**src/rtl/snake_cmd_master.sv**
```systemverilog
`default_nettype none
// ============================================================================
// Module   : snake_cmd_master
// Function : Avalon-MM write master that queues {cmd, x, y} requests from
//            fabric sources and writes each one, packed into a 32-bit word,
//            to the snake_fpga command register.
// Revision : 1.0 - initial release
// ============================================================================
module snake_cmd_master #(
    parameter int         DEPTH      = 4,
    parameter int         GAP_CYCLES = 0,
    parameter logic [3:0] CMD_ADDR   = 4'd0,
    parameter int         CMD_OFFSET = 24,
    parameter int         X_OFFSET   = 8,
    parameter int         Y_OFFSET   = 0
) (
    input  logic                       clk,
    input  logic                       reset,
    input  logic                       cmd_valid,
    output logic                       cmd_ready,
    input  logic [3:0]                 cmd_code,
    input  logic [8:0]                 cmd_x,
    input  logic [7:0]                 cmd_y,
    output logic [3:0]                 avm_address,
    output logic                       avm_write,
    output logic [31:0]                avm_writedata,
    input  logic                       avm_waitrequest,
    output logic [$clog2(DEPTH):0]     pending,
    output logic                       busy,
    output logic [15:0]                sent_count
);

    localparam int AW = $clog2(DEPTH);
    localparam int CW = AW + 1;
    // Gap counter load value; only meaningful when GAP_CYCLES > 0.
    localparam logic [3:0] GAP_LOAD = (GAP_CYCLES > 0) ? 4'(GAP_CYCLES - 1) : 4'd0;

    typedef enum logic [1:0] {
        IDLE  = 2'd0,
        WRITE = 2'd1,
        GAP   = 2'd2
    } state_t;

    state_t          state;
    logic [31:0]     mem [DEPTH];
    logic [AW-1:0]   wr_ptr;
    logic [AW-1:0]   rd_ptr;
    logic [CW-1:0]   count;
    logic [CW-1:0]   count_next;
    logic [3:0]      gap_cnt;
    logic            full;
    logic            push;
    logic            pop;
    logic [31:0]     packed_word;

    // Ready comes only from registered occupancy, so a pop while full does
    // not open the FIFO until the following cycle.
    assign full       = (count == CW'(DEPTH));
    assign cmd_ready  = !reset && !full;
    assign push       = cmd_valid && cmd_ready;
    assign pop        = (state == IDLE) && (count != '0);
    assign count_next = count + CW'(push) - CW'(pop);
    assign pending    = count;

    // Fields are zero-extended before shifting; all unused bits stay 0.
    assign packed_word = (32'(cmd_code) << CMD_OFFSET)
                       | (32'(cmd_x)    << X_OFFSET)
                       | (32'(cmd_y)    << Y_OFFSET);

    // FIFO storage; contents need no reset because pointers gate every read.
    always_ff @(posedge clk) begin
        if (push) begin
            mem[wr_ptr] <= packed_word;
        end
    end

    // FIFO pointers and occupancy; the popped entry leaves the count at once.
    always_ff @(posedge clk) begin
        if (reset) begin
            wr_ptr <= '0;
            rd_ptr <= '0;
            count  <= '0;
        end else begin
            if (push) begin
                wr_ptr <= wr_ptr + 1'b1;
            end
            if (pop) begin
                rd_ptr <= rd_ptr + 1'b1;
            end
            count <= count_next;
        end
    end

    // Write sequencer: pop, hold the write through waitrequest, optional gap.
    always_ff @(posedge clk) begin
        if (reset) begin
            state         <= IDLE;
            avm_write     <= 1'b0;
            avm_address   <= CMD_ADDR;
            avm_writedata <= '0;
            sent_count    <= '0;
            gap_cnt       <= '0;
            busy          <= 1'b0;
        end else begin
            avm_address <= CMD_ADDR;
            case (state)
                IDLE: begin
                    if (pop) begin
                        avm_writedata <= mem[rd_ptr];
                        avm_write     <= 1'b1;
                        state         <= WRITE;
                        busy          <= 1'b1;
                    end else begin
                        busy <= (count_next != '0);
                    end
                end
                WRITE: begin
                    if (!avm_waitrequest) begin
                        avm_write  <= 1'b0;
                        sent_count <= sent_count + 16'd1;
                        if (GAP_CYCLES > 0) begin
                            state   <= GAP;
                            gap_cnt <= GAP_LOAD;
                            busy    <= 1'b1;
                        end else begin
                            state <= IDLE;
                            busy  <= (count_next != '0);
                        end
                    end else begin
                        busy <= 1'b1;
                    end
                end
                GAP: begin
                    if (gap_cnt == 4'd0) begin
                        state <= IDLE;
                        busy  <= (count_next != '0);
                    end else begin
                        gap_cnt <= gap_cnt - 4'd1;
                        busy    <= 1'b1;
                    end
                end
                default: begin
                    state     <= IDLE;
                    avm_write <= 1'b0;
                    busy      <= (count_next != '0);
                end
            endcase
        end
    end

endmodule
`default_nettype wire

```
**config.mk**
```make
export PLATFORM = ihp-sg13g2
export DESIGN_NAME = snake_cmd_master
export DESIGN_NICKNAME = d
export VERILOG_FILES = /design/src/rtl/snake_cmd_master.sv
export SDC_FILE = /design/constraint.sdc
export NUM_CORES = 1
export LEC_CHECK = 0
export BUFFER_PORTS_ARGS = -buffer_cell sg13g2_buf_2
export CORE_MARGIN = 24
export CORE_UTILIZATION = 62
export DETAILED_ROUTE_END_ITERATION = 10
export PLACE_DENSITY = 0.88
export SLEW_MARGIN = 20
export SYNTH_ARGS = -nofsm -noshare
export SYNTH_HDL_FRONTEND = slang
export SYNTH_SLANG_ARGS = --single-unit
```
**constraint.sdc**
```tcl
create_clock -name clk -period 3.2 [get_ports clk]
set_input_delay 0.16 -clock clk [delete_from_list [all_inputs] [get_ports clk]]
set_output_delay 0.16 -clock clk [all_outputs]
set_load 0.1 [all_outputs]
```
# == Word level (Yosys, flattened, before mapping) ==
# Memories as Yosys holds them, arrays and structs flattened. A register that Yosys moved wholly into a read port is not among the register bits.
# Index checks and enable logic that the tools add are counted.
# totals
register_bits,63
ramBits,112
out_inout_bits,58
elab_cells,54
mem_count,1
# classes
add_sub_neg,6
eq_ne,6
muxes,13
bitwise,5
n_reduce_logical,14
# memory_table
memory,depth,width,rd,rd_ports_with_merged_regs,write_ports,line,source
mem,4,28,1,1,1,45,logic [31:0] mem [DEPTH];
# ops
cell,n
28-bit by 17-bit bitwise OR with 28-bit output,1
28-bit by 8-bit bitwise OR with 28-bit output,1
"16-bit by 1-bit adder with 16-bit output, second input constant",1
1-bit 2-to-1 mux,7
2-bit 2-to-1 mux,3
"2-bit != test, second input constant",3
1-bit one-hot mux with 3 select lines,2
2-bit one-hot mux with 3 select lines,1
2-bit AND reduction,3
3-bit AND reduction,2
3-bit nonzero test,2
"2-bit by 1-bit adder with 2-bit output, second input constant",2
4-bit zero test,1
"4-bit by 1-bit subtractor with 4-bit output, second input constant",1
3-bit by 1-bit adder with 3-bit output,1
"3-bit == test, second input constant",1
1-bit logical AND,3
1-bit inverter,3
3-bit by 1-bit subtractor with 3-bit output,1
"2-bit by 1-bit == test with 1-bit output, second input constant",1
"2-bit == test, second input constant",1
1-bit zero test,2
2-bit zero test,1

# == Longest topological paths before layout ==
# Gate-level depths: netlist (run 1).
# logic_depth
depth_word,9
mapped_depth,7
depth_no_buf,4

# == Worst setup path after synthesis (run 1) ==
# No wires, ideal clock.
# synth_timing
path_type,register -> output
startpoint,register count[1] (netlist: pending[1])
endpoint,output cmd_ready
arrival_time_ps,1336
path_slack_ps,1704
stages_incl_launch_ff,4
n_path_buf,0
cell_sequence,dfrbpq_1 -> nor2_2 -> and2_1 -> nor2_1
# synth_via
elab_chain_len,3
# synth_rtl
element,line,source
"start, declared",48,logic [CW-1:0] count;
"start signal, assigned",90,count <= count_next;
3-bit == test,58,assign full = (count == CW'(DEPTH));
1-bit zero test,59,assign cmd_ready = !reset && !full;
1-bit logical AND,59,
"end, declared",20,"output logic cmd_ready,"
# Every way passes these cells.

# == Worst setup path in the final report (run 1) ==
# layout_timing
startpoint,register count[0] (netlist: pending[0])
endpoint,memory mem[0][26] in the netlist's numbering
# layout_via
elab_chain_len,6
# layout_rtl
element,line,source
3-bit == test,58,
1-bit zero test,59,
1-bit logical AND,59,
1-bit logical AND,60,assign push = cmd_valid && cmd_ready;
1-bit 2-to-1 mux,72,if (push) begin
1-bit 2-to-1 mux (implied by the code),73,mem[wr_ptr] <= packed_word;
"end, declared",45,
# Every way passes these cells.

==> results.md, run 1 <==
* Status: complete, but fails checks
* Failing checks: max-fanout violations
* YS warnings at 1
* PortBufs at 67
* Max-fanout violation count at 1
* # clock sinks at 130
* Metal2 WL at 11200 um
* Vias per cell at 5.62
* Max transition margin at 77.9%
* DR WL Metal4 at 445 um
* Chip height at 182 um
* Register bit count reported by yosys at 130
* CTS Buf Count at 49
* Clock Skews at 13.9 ps
* WS Path Type: register to register
* Seq/Total Area, Yosys at 57.6%
* Hold Crit Start: reset
* Final Hold Vio Count at 0
* Via count at 4124
* Fill cell count at 628
* Setup_tns at 0 ps
* Largest net degree at the start of global routing at 17
* Final core utilization at 78.9%
* Synth Flop Type: dfrbpq_1
* Final Critical Period at 1670 ps
* Gr ovfl total at 0
* Share of cells above drive strength 1 at 17.0%
* Clock Latency Late Sink at 430 ps
* DR iter-0 viols at 220
* VDD IR max at 2.62 mV
* DR pass1 iterations at 4
* HPWL after DPL at 14900 um
* Maxcap violations at 0
* Root Buffer: buf_4
* Row count at 34
* DR WL Metal3 at 8470 um
* CP Capture Type: register
* RD Place Congestion at 0.513
* Nets at 759
* Final Setup Violations at 0
* Diode count at 0
* Maximum achievable frequency at 600 MHz
* Post-route design area at 0.0135 sq mm
* Area contributors post-synth: dfrbpq_1, mux2_1, mux4_1, nand2_1, a21oi_1
* DIE AREA at 0.0329 sq mm
* I/O Pins at 83
* Worst r2r src: pending[0]$_SDFF_PP0_
* GRT Util Overall at 8.39%
* RSZ-0062 raised after global routing: no
* Post-synth design cell area at 0.0111 sq mm
* PwrDens at 329 mW/mm^2
* Critical Path Start Type: register
* Most frequent cell after synthesis: dfrbpq_1
* Clock Path Buffers at 3
* Post-synth top area share at 57.6%
* Syn avg cell area at 23.7 sq um
* CTS tree: built
* DRT Wirelength at 20100 um
* Measured slew at the worst slew-check pin at 553 ps
* Die X at 182 um
* Post-synth top cells: dfrbpq_1, mux2_1, nand2_1
* Post-Syn Instances at 467
* Core area at 0.0171 sq mm
* CP max FO at 8
* Area Overhead vs Synth at 22.4%
* Hold Crit Class: primary input to register
* DR DRC count at 0
* Slew Limit Fails at 0
* CP Data Arrival Time at 1970 ps
* H-tree depth at 5
* Cell taking the most area after synthesis: dfrbpq_1
* Crit share post-route at 52.1%
* Global-route wire length before repair at 31600 um
* WL/cell at 27.4 um
* Netlist cell types at 35
* CP startpoint: pending[0]$_SDFF_PP0_
* Clk slew on worst S/H paths at 40 ps
* Post-DRT Antenna Nets at 0
* Initial antenna violation count at 0
* Critical Path RT at 3500 ps
* Area of placed instances at 0.0123 sq mm
* Initial Util at 64.5%
* Post-cts resize count at 0
* Vias in the first global route at 4392
* Well tap count at 0
* Pleak at 0.325 uW
-- metal layers --
layer | up-vias | GRT usage (%) | part of all wire, %
Metal2 | 1898 | 22.1 | 56
Metal5 | - | 0 | 0
Metal4 | 0 | 0 | 2.2
Metal1 | 2137 | - | -
Metal3 | 89 | 12.6 | 42
-- critical path: stages (launching register included) --
cell and delay, ps:
dfrbpq_1 270, nor2_2 110, and2_1 120, nor4_2 460, buf_1 350, mux2_1 220
-- metrics by stage --
step | power (uW) | cells | setup slack, ps | hold slack (ps)
after global placement | 3220 | 662 | 1590 | 285
after CTS | 4450 | 734 | 1550 | 27.7
after floorplan | 3120 | 610 | 1700 | 286
after global routing | 4600 | 734 | 1380 | 21.1
after detailed placement | 3240 | 662 | 1580 | 291
final | 4440 | 734 | 1530 | 41.5
-- cells in the final DEF, fill, tap and decap left out, drive strengths merged, types with 9 or more instances in the layout --
cell         synthesis  final
a21oi               30     30
mux2                87     87
dfrbpq             130    130
nor2                21     21
buf                 49    150
mux4                21     21
tiehi                1    130
nand2               48     48
tielo                1     15
xnor2                9      9
inv                 10     12
dlygate4sd3          0     21
-- worst paths after layout --
| path | end | slack (ps) | depth (start not counted) |
|---|---|---|---|
| max | mem[0][26]$_DFFE_PP_ | 1530 | 5 |
| min | avm_writedata[12]$_SDFFE_PP0P_ | 40 | 3 |
| max reg2reg | mem[0][26]$_DFFE_PP_ | 1530 | 5 |
| min reg2reg | avm_writedata[6]$_SDFFE_PP0P_ | 300 | 2 |
-- cell type report --
class,count,area [sq um],area share (%)
clock buffer,49,856,6.33
clock inverter,2,10.9,0.0805
tie,145,1050,7.78
sequential,130,6370,47.1
inverter,10,54.4,0.402
timing repair buffer,122,1200,8.85
multi-input combinational,276,3990,29.5
-- state kept, by name, summed over array words and instances, names as in the netlist --
register / count
rd_ptr: 2
sent_count: 16
busy: 1
avm_writedata: 21
state: 1
wr_ptr: 2
pending: 3
mem: 84
-- report_power, final --
part | internal, uW | switching (uW) | total [uW]
registers | 2530 | 99.0 | 2630
logic | 277 | 335 | 613
clock network | 743 | 457 | 1200
-- what timing repair did --
item,CTS,global route
hold buffers,21,0
hold endpoints to repair,84,0
setup buffers,0,0
-- logic make-up after synthesis --
kind of cell / after synthesis / share of synthesized area, %
flops: 130 / 57.6
simple gates: 115 / 9.31
mux: 108 / 21.5
buf+inv: 59 / 6.19
compound gates: 40 / 3.53
xor+xnor: 13 / 1.71
other cells: 2 / 0.131
(Power assumes the default switching activity.)
==> run 2, diff against run 1 <==
Settings changed: CORE_UTILIZATION 62 to 57, PLACE_DENSITY 0.88 to 0.81.
Clock period 3.2 ns to 1.6 ns, I/O delays scaled along.
==> run 2 against run 1 <==
Net effect:
- the run still ends with max-fanout violations unresolved
- worst hold slack worse by 16 ps
- total power up 140%
- die area up 6.4%
- flip-flop and latch count unchanged
- count of clock-buffer cells in the layout unchanged
- critical path depth unchanged
- clock skew up 0.63 ps
- global-route usage down 0.50 points
- critical path type unchanged
- clock power rose to 3.5 times the previous value
==> results.md, run 2 (synthesis gave the netlist of run 1 again) <==
* Post-cts resize count at 0 (unchanged)
* PwrDens at 750 mW/mm^2 (+130%)
* Fill cell count at 730 (+16%)
* Via count at 4152 (+0.68%)
* Critical Path RT at 1850 ps (-1650 ps)
* Max reg flops at 84 (unchanged)
* Max transition margin at 87.8% (+9.9 points)
* Post-DRT Antenna Nets at 0 (unchanged)
* Stages on the worst setup path at 5 (unchanged)
* CP Data Arrival Time at 1580 ps (-390 ps)
* Gr ovfl total at 0 (unchanged)
* Max stage delay on crit path at 290 ps (-170 ps)
* PortBufs at 67 (unchanged)
* Slowest stage cell, crit path: nand4_1
* CP Capture Type: register
* Max-fanout violation count at 1 (unchanged)
* WL/cell at 27.8 um (+1.6%)
* Slew Limit Fails at 0 (unchanged)
* CTS tree: built
* GRT Util Overall at 7.89% (-0.50 points)
* CTS Buf Count at 49 (unchanged)
* Largest net degree at the start of global routing at 17 (unchanged)
* WS Path Type: register to register
* CP max FO at 6 (-2)
* Critical Path Start Type: register
* Clock Skews at 14.5 ps (+0.626 ps)
* Core area at 0.0189 sq mm (+10%)
* Vias in the first global route at 4413 (+0.48%)
* R2r worst-path depth at 5 (unchanged)
* Final core utilization at 75.1% (-3.7 points)
* Global-route wire length before repair at 31600 um (about the same)
* Final Setup Violations at 0 (unchanged)
* DR WL Metal4 at 508 um (+14%)
* Die X at 187 um (+3.2%)
* Largest reg by FF count: mem
* Share of cells above drive strength 1 at 17.4% (+0.40 points)
* Clk slew on worst S/H paths at 20 ps (-20 ps)
* DRT Wirelength at 20600 um (+2.4%)
* Clock Path Buffers at 3 (unchanged)
* Delay-heaviest family, CP: simple AND/OR/NAND/NOR gates
* Multi-input gate area in the final layout at 0.00399 sq mm (unchanged)
* DR DRC count at 0 (unchanged)
* Crit share post-route at 83.0% (+31 points)
* Crit-path cells: and4_2 -> nand4_1 -> buf_2 -> nor3_2 -> mux2_1
* Seq. cell area at 0.00637 sq mm (unchanged)
* Most frequent cells in the layout: dfrbpq_1, tiehi, mux2_1
* I/O Pins at 83 (unchanged)
* Failing checks: max-fanout violations
* Maxcap violations at 0 (unchanged)
* Status: complete, but fails checks
* Row count at 36 (+5.9%)
* Top flop regs: mem x84, avm_writedata x21, sent_count x16
* Initial Util at 58.4% (-6.1 points)
* Nets at 765 (+0.79%)
* Maximum achievable frequency at 753 MHz (+25%)
* HPWL after DPL at 14300 um (-4.0%)
* Final Critical Period at 1330 ps (-338 ps)
* Clock Latency Late Sink at 370 ps (-60 ps)
* WP buf/inv at 1 (unchanged)
* Initial antenna violation count at 0 (unchanged)
* Hold Crit Class: primary input to register
* Pleak at 0.412 uW (+27%)
* Final Hold Vio Count at 0 (unchanged)
* Setup_tns at 0 ps (unchanged)
* Vias per cell at 5.61 (-0.14%)
* DIE AREA at 0.0351 sq mm (+6.4%)
* DR WL Metal3 at 8250 um (-2.6%)
* Chip height at 187 um (+3.2%)
* Hold Path Stages at 5 (+2)
* Well tap count at 0 (unchanged)
* Diode count at 0 (unchanged)
* # clock sinks at 130 (unchanged)
* Metal2 WL at 11800 um (+5.7%)
* RSZ-0062 raised after global routing: no
* H-tree depth at 5 (unchanged)
* Root Buffer: buf_8
* DR pass1 iterations at 4 (unchanged)
* VDD IR max at 26.5 mV (+910%)
* Area Overhead vs Synth at 28.8%
* Measured slew at the worst slew-check pin at 305 ps (-248 ps)
* RD Place Congestion at 0.517 (+0.84%)
* DR iter-0 viols at 175 (-20%)
-- run 2: cell type report --
| type | count | area share [%] |
|---|---|---|
| sequential | 130 | 44.7 |
| inverter | 10 | 0.382 |
| clock inverter | 2 | 0.0765 |
| clock buffer | 49 | 10.6 |
| multi-input combinational | 276 | 28.0 |
| timing repair buffer | 128 | 8.83 |
| tie | 145 | 7.39 |
-- run 2: path summary, 6_finish.rpt --
path                                 startpoint                       endpoint  slack, ps
hold reg to reg   avm_writedata[3]$_SDFFE_PP0P_  avm_writedata[3]$_SDFFE_PP0P_        300
setup / recovery     sent_count[3]$_SDFFE_PP0P_    sent_count[15]$_SDFFE_PP0P_        270
setup reg to reg     sent_count[3]$_SDFFE_PP0P_    sent_count[15]$_SDFFE_PP0P_        270
hold / removal                  avm_waitrequest    sent_count[10]$_SDFFE_PP0P_         30
-- run 2: what timing repair did --
action	CTS	global route
hold buffers	21	1
setup buffers	0	0
endpoints found under the hold margin	84	4
-- run 2: where the power goes --
part	switching (uW)	internal [uW]
Combinational	681	557
Clock	1190	2960
Sequential	205	5080
Total	2080	8600
-- run 2: through the flow --
stage	cell area [sq um]	std cells	power [uW]	worst slack (ps)	hold slack [ps]
2_1_floorplan	12100	610	6250	166	206
3_3_place_gp	12400	667	6440	336	290
3_5_place_dp	12400	667	6470	312	291
4_1_cts	14200	739	10700	285	5.67
5_1_grt	14200	740	11000	141	0.219
6_report	14200	740	10700	272	25.8
-- run 2: worst register-to-register path, stage delays in order, from the launching register on --
cell and delay (ps):
dfrbpq_1 230, and4_2 230, nand4_1 290, buf_2 180, nor3_2 100, mux2_1 170
-- run 2: per-layer routing --
metal / share of wire [%] / GRT usage (%)
Metal3: 40 / 11.2
Metal4: 2.5 / 0.0374
Metal2: 57 / 21.5
Metal5: 0 / 0
==> run 3, diff against run 2 <==
Clock period 1.6 ns to 1.27 ns, I/O delays scaled along.
==> run 3 against run 2 <==
Net effect:
- the flow still finishes with violations (max-fanout violations)
- wire length down 1.5%
- sequential share of layout area down 0.42 points
- cell area up 1.2%
- cell count up 0.41%
- sequential power up 26%
- worst hold slack worse by 13 ps
- highest routed layer unchanged
==> results.md, run 3 (synthesis gave the netlist of run 1 again) <==
* Status: complete, but fails checks
* Clock Latency Late Sink at 370 ps (about the same)
* DR DRC count at 0 (unchanged)
* WS Path Type: register to register
* DRT Wirelength at 20300 um (-1.5%)
* DIE AREA at 0.0351 sq mm (unchanged)
* Clk slew on worst S/H paths at 20 ps (about the same)
* Core area at 0.0189 sq mm (unchanged)
* Measured slew at the worst slew-check pin at 318 ps (+13.5 ps)
* Fill cell count at 684 (-6.3%)
* WP buf/inv at 1 (unchanged)
* Well tap count at 0 (unchanged)
* Seq. cell area at 0.00639 sq mm (+0.28%)
* HPWL after DPL at 14200 um (-0.49%)
* Critical Path Start Type: register
* Post-DRT Antenna Nets at 0 (unchanged)
* WL/cell at 27.3 um (-1.9%)
* Hold Path Stages at 5 (unchanged)
* Clk network pwr share at 38.9% (about the same)
* Chip height at 187 um (unchanged)
* Register share of total power at 49.5% (about the same)
* Crit share post-route at 94.1% (+11 points)
* Slew Limit Fails at 0 (unchanged)
* Final WS setup at 74.4 ps (-198 ps)
* Clock Path Buffers at 3 (unchanged)
* Delay-heaviest family, CP: simple AND/OR/NAND/NOR gates
* Area Overhead vs Synth at 30.4%
* Internal at 10900 uW (+27%)
* Top flop regs: mem x84, avm_writedata x21, sent_count x16
* Initial antenna violation count at 0 (unchanged)
* DR pass1 iterations at 4 (unchanged)
* CP max FO at 8 (+2)
* Die X at 187 um (unchanged)
* Maxcap violations at 0 (unchanged)
* Final Setup Violations at 0 (unchanged)
* Multi-input gate area in the final layout at 0.00399 sq mm (+0.18%)
* PortBufs at 67 (unchanged)
* DR iter-0 viols at 191 (+9.1%)
* Crit-path cells: and4_2 -> nand4_1 -> buf_2 -> nor3_2 -> mux2_1
* Row count at 36 (unchanged)
* VDD IR max at 8.91 mV (-66%)
* Max transition margin at 87.3% (-0.54 points)
* I/O Pins at 83 (unchanged)
* Via count at 4099 (-1.3%)
* Failing checks: max-fanout violations
* Switching Fraction at 19.3% (-0.17 points)
* Commonest non-fill, non-tap cell in the layout: tiehi
* Dpl ws at 87.3 ps (-225 ps)
* R2r worst-path depth at 5 (unchanged)
* Final Critical Period at 1200 ps (-132 ps)
* Pleak at 0.415 uW (+0.83%)
* Initial Util at 58.4% (unchanged)
* # clock sinks at 130 (unchanged)
* GRT Util Overall at 7.86% (-0.033 points)
* Vias in the first global route at 4408 (-0.11%)
* CP Data Arrival Time at 1430 ps (-150 ps)
* Largest reg by FF count: mem
* PwrDens at 935 mW/mm^2 (+25%)
* Gr ovfl total at 0 (unchanged)
* Slowest stage cell, crit path: and4_2
* H-tree depth at 5 (unchanged)
* Setup_tns at 0 ps (unchanged)
* Nets at 766 (+0.13%)
* CTS tree: built
* Max stage delay on crit path at 210 ps (-80 ps)
* CTS Buf Count at 49 (unchanged)
* RD Place Congestion at 0.534 (+3.2%)
* Global-route wire length before repair at 31700 um (+0.34%)
* Largest net degree at the start of global routing at 17 (unchanged)
* Clock Skews at 15.6 ps (+1.08 ps)
* CP Capture Type: register
* Net Sw Power at 2600 uW (+25%)
* Comb power frac at 11.7% (about the same)
* Max reg flops at 84 (unchanged)
* Critical Path RT at 1510 ps (-340 ps)
* RSZ-0062 raised after global routing: no
* Diode count at 0 (unchanged)
* Stages on the worst setup path at 5 (unchanged)
* Share of cells above drive strength 1 at 21.3% (+3.8 points)
* Root Buffer: buf_8
* Vias per cell at 5.52 (-1.7%)
* Final Hold Vio Count at 0 (unchanged)
* Most frequent cells in the layout: tiehi, dfrbpq_1, mux2_1
* Hold Crit Class: primary input to register
* Max-fanout violation count at 1 (unchanged)
* Maximum achievable frequency at 836 MHz (+11%)
-- run 3: stage by stage --
stage / utilization [%] / total power, uW / std cells / hold WS, ps / cell area [sq um]
floorplan: - / 7870 / 610 / 189 / 12100
global placement: 66.0 / 8130 / 667 / 226 / 12500
detailed placement: 66.0 / 8180 / 667 / 231 / 12500
CTS: 75.9 / 13500 / 742 / 3.66 / 14400
global route: 76.1 / 13900 / 743 / 4.71 / 14400
finish: 76.1 / 13500 / 743 / 12.5 / 14400
-- run 3: worst paths after layout --
| path | start | end | slack [ps] |
|---|---|---|---|
| setup / recovery | sent_count[3]$_SDFFE_PP0P_ | sent_count[15]$_SDFFE_PP0P_ | 70 |
| hold reg to reg | avm_writedata[7]$_SDFFE_PP0P_ | avm_writedata[7]$_SDFFE_PP0P_ | 300 |
| setup reg to reg | sent_count[3]$_SDFFE_PP0P_ | sent_count[15]$_SDFFE_PP0P_ | 70 |
| hold / removal | cmd_valid | wr_ptr[1]$_SDFFE_PP0P_ | 10 |
-- run 3: cell type report --
class / instances / share of cell area (%)
Timing Repair Buffer: 129 / 9.67
Inverter: 10 / 0.378
Clock buffer: 51 / 10.5
Tie cell: 145 / 7.30
Sequential cell: 130 / 44.3
Clock inverter: 2 / 0.0755
Multi-Input combinational cell: 276 / 27.7
-- run 3: power by group through the flow --
stage / sequential (uW) / combinational [uW] / clock, uW
global route: 6710 / 1680 / 5480
floorplan: 6890 / 984 / 0
global placement: 6650 / 1470 / 0
CTS: 6650 / 1560 / 5270
finish: 6660 / 1570 / 5240
detailed placement: 6680 / 1500 / 0
-- run 3: repair_timing --
item / CTS / global route
gates resized for setup: 0 / 4
setup buffers: 0 / 0
hold buffers: 22 / 1
endpoints found under the hold margin: 86 / 1
endpoints found under the setup margin: 0 / 13
-- run 3: worst register-to-register path, delay by kind of cell, from the launching register on --
| kind | cells | stage delay [ps] |
|---|---|---|
| buffers and inverters | 1 | 170 |
| and+or+nand+nor | 3 | 510 |
| DFF | 1 | 200 |
| muxes | 1 | 190 |
-- run 3: routing by layer --
metal	vias to the layer above	part of all wire, %	wire length (um)	track usage [%]
Metal1	2155	-	-	-
Metal2	1883	56	11400	20.6
Metal3	61	42	8470	11.8
Metal4	0	2.4	478	0
Metal5	-	0	0	0
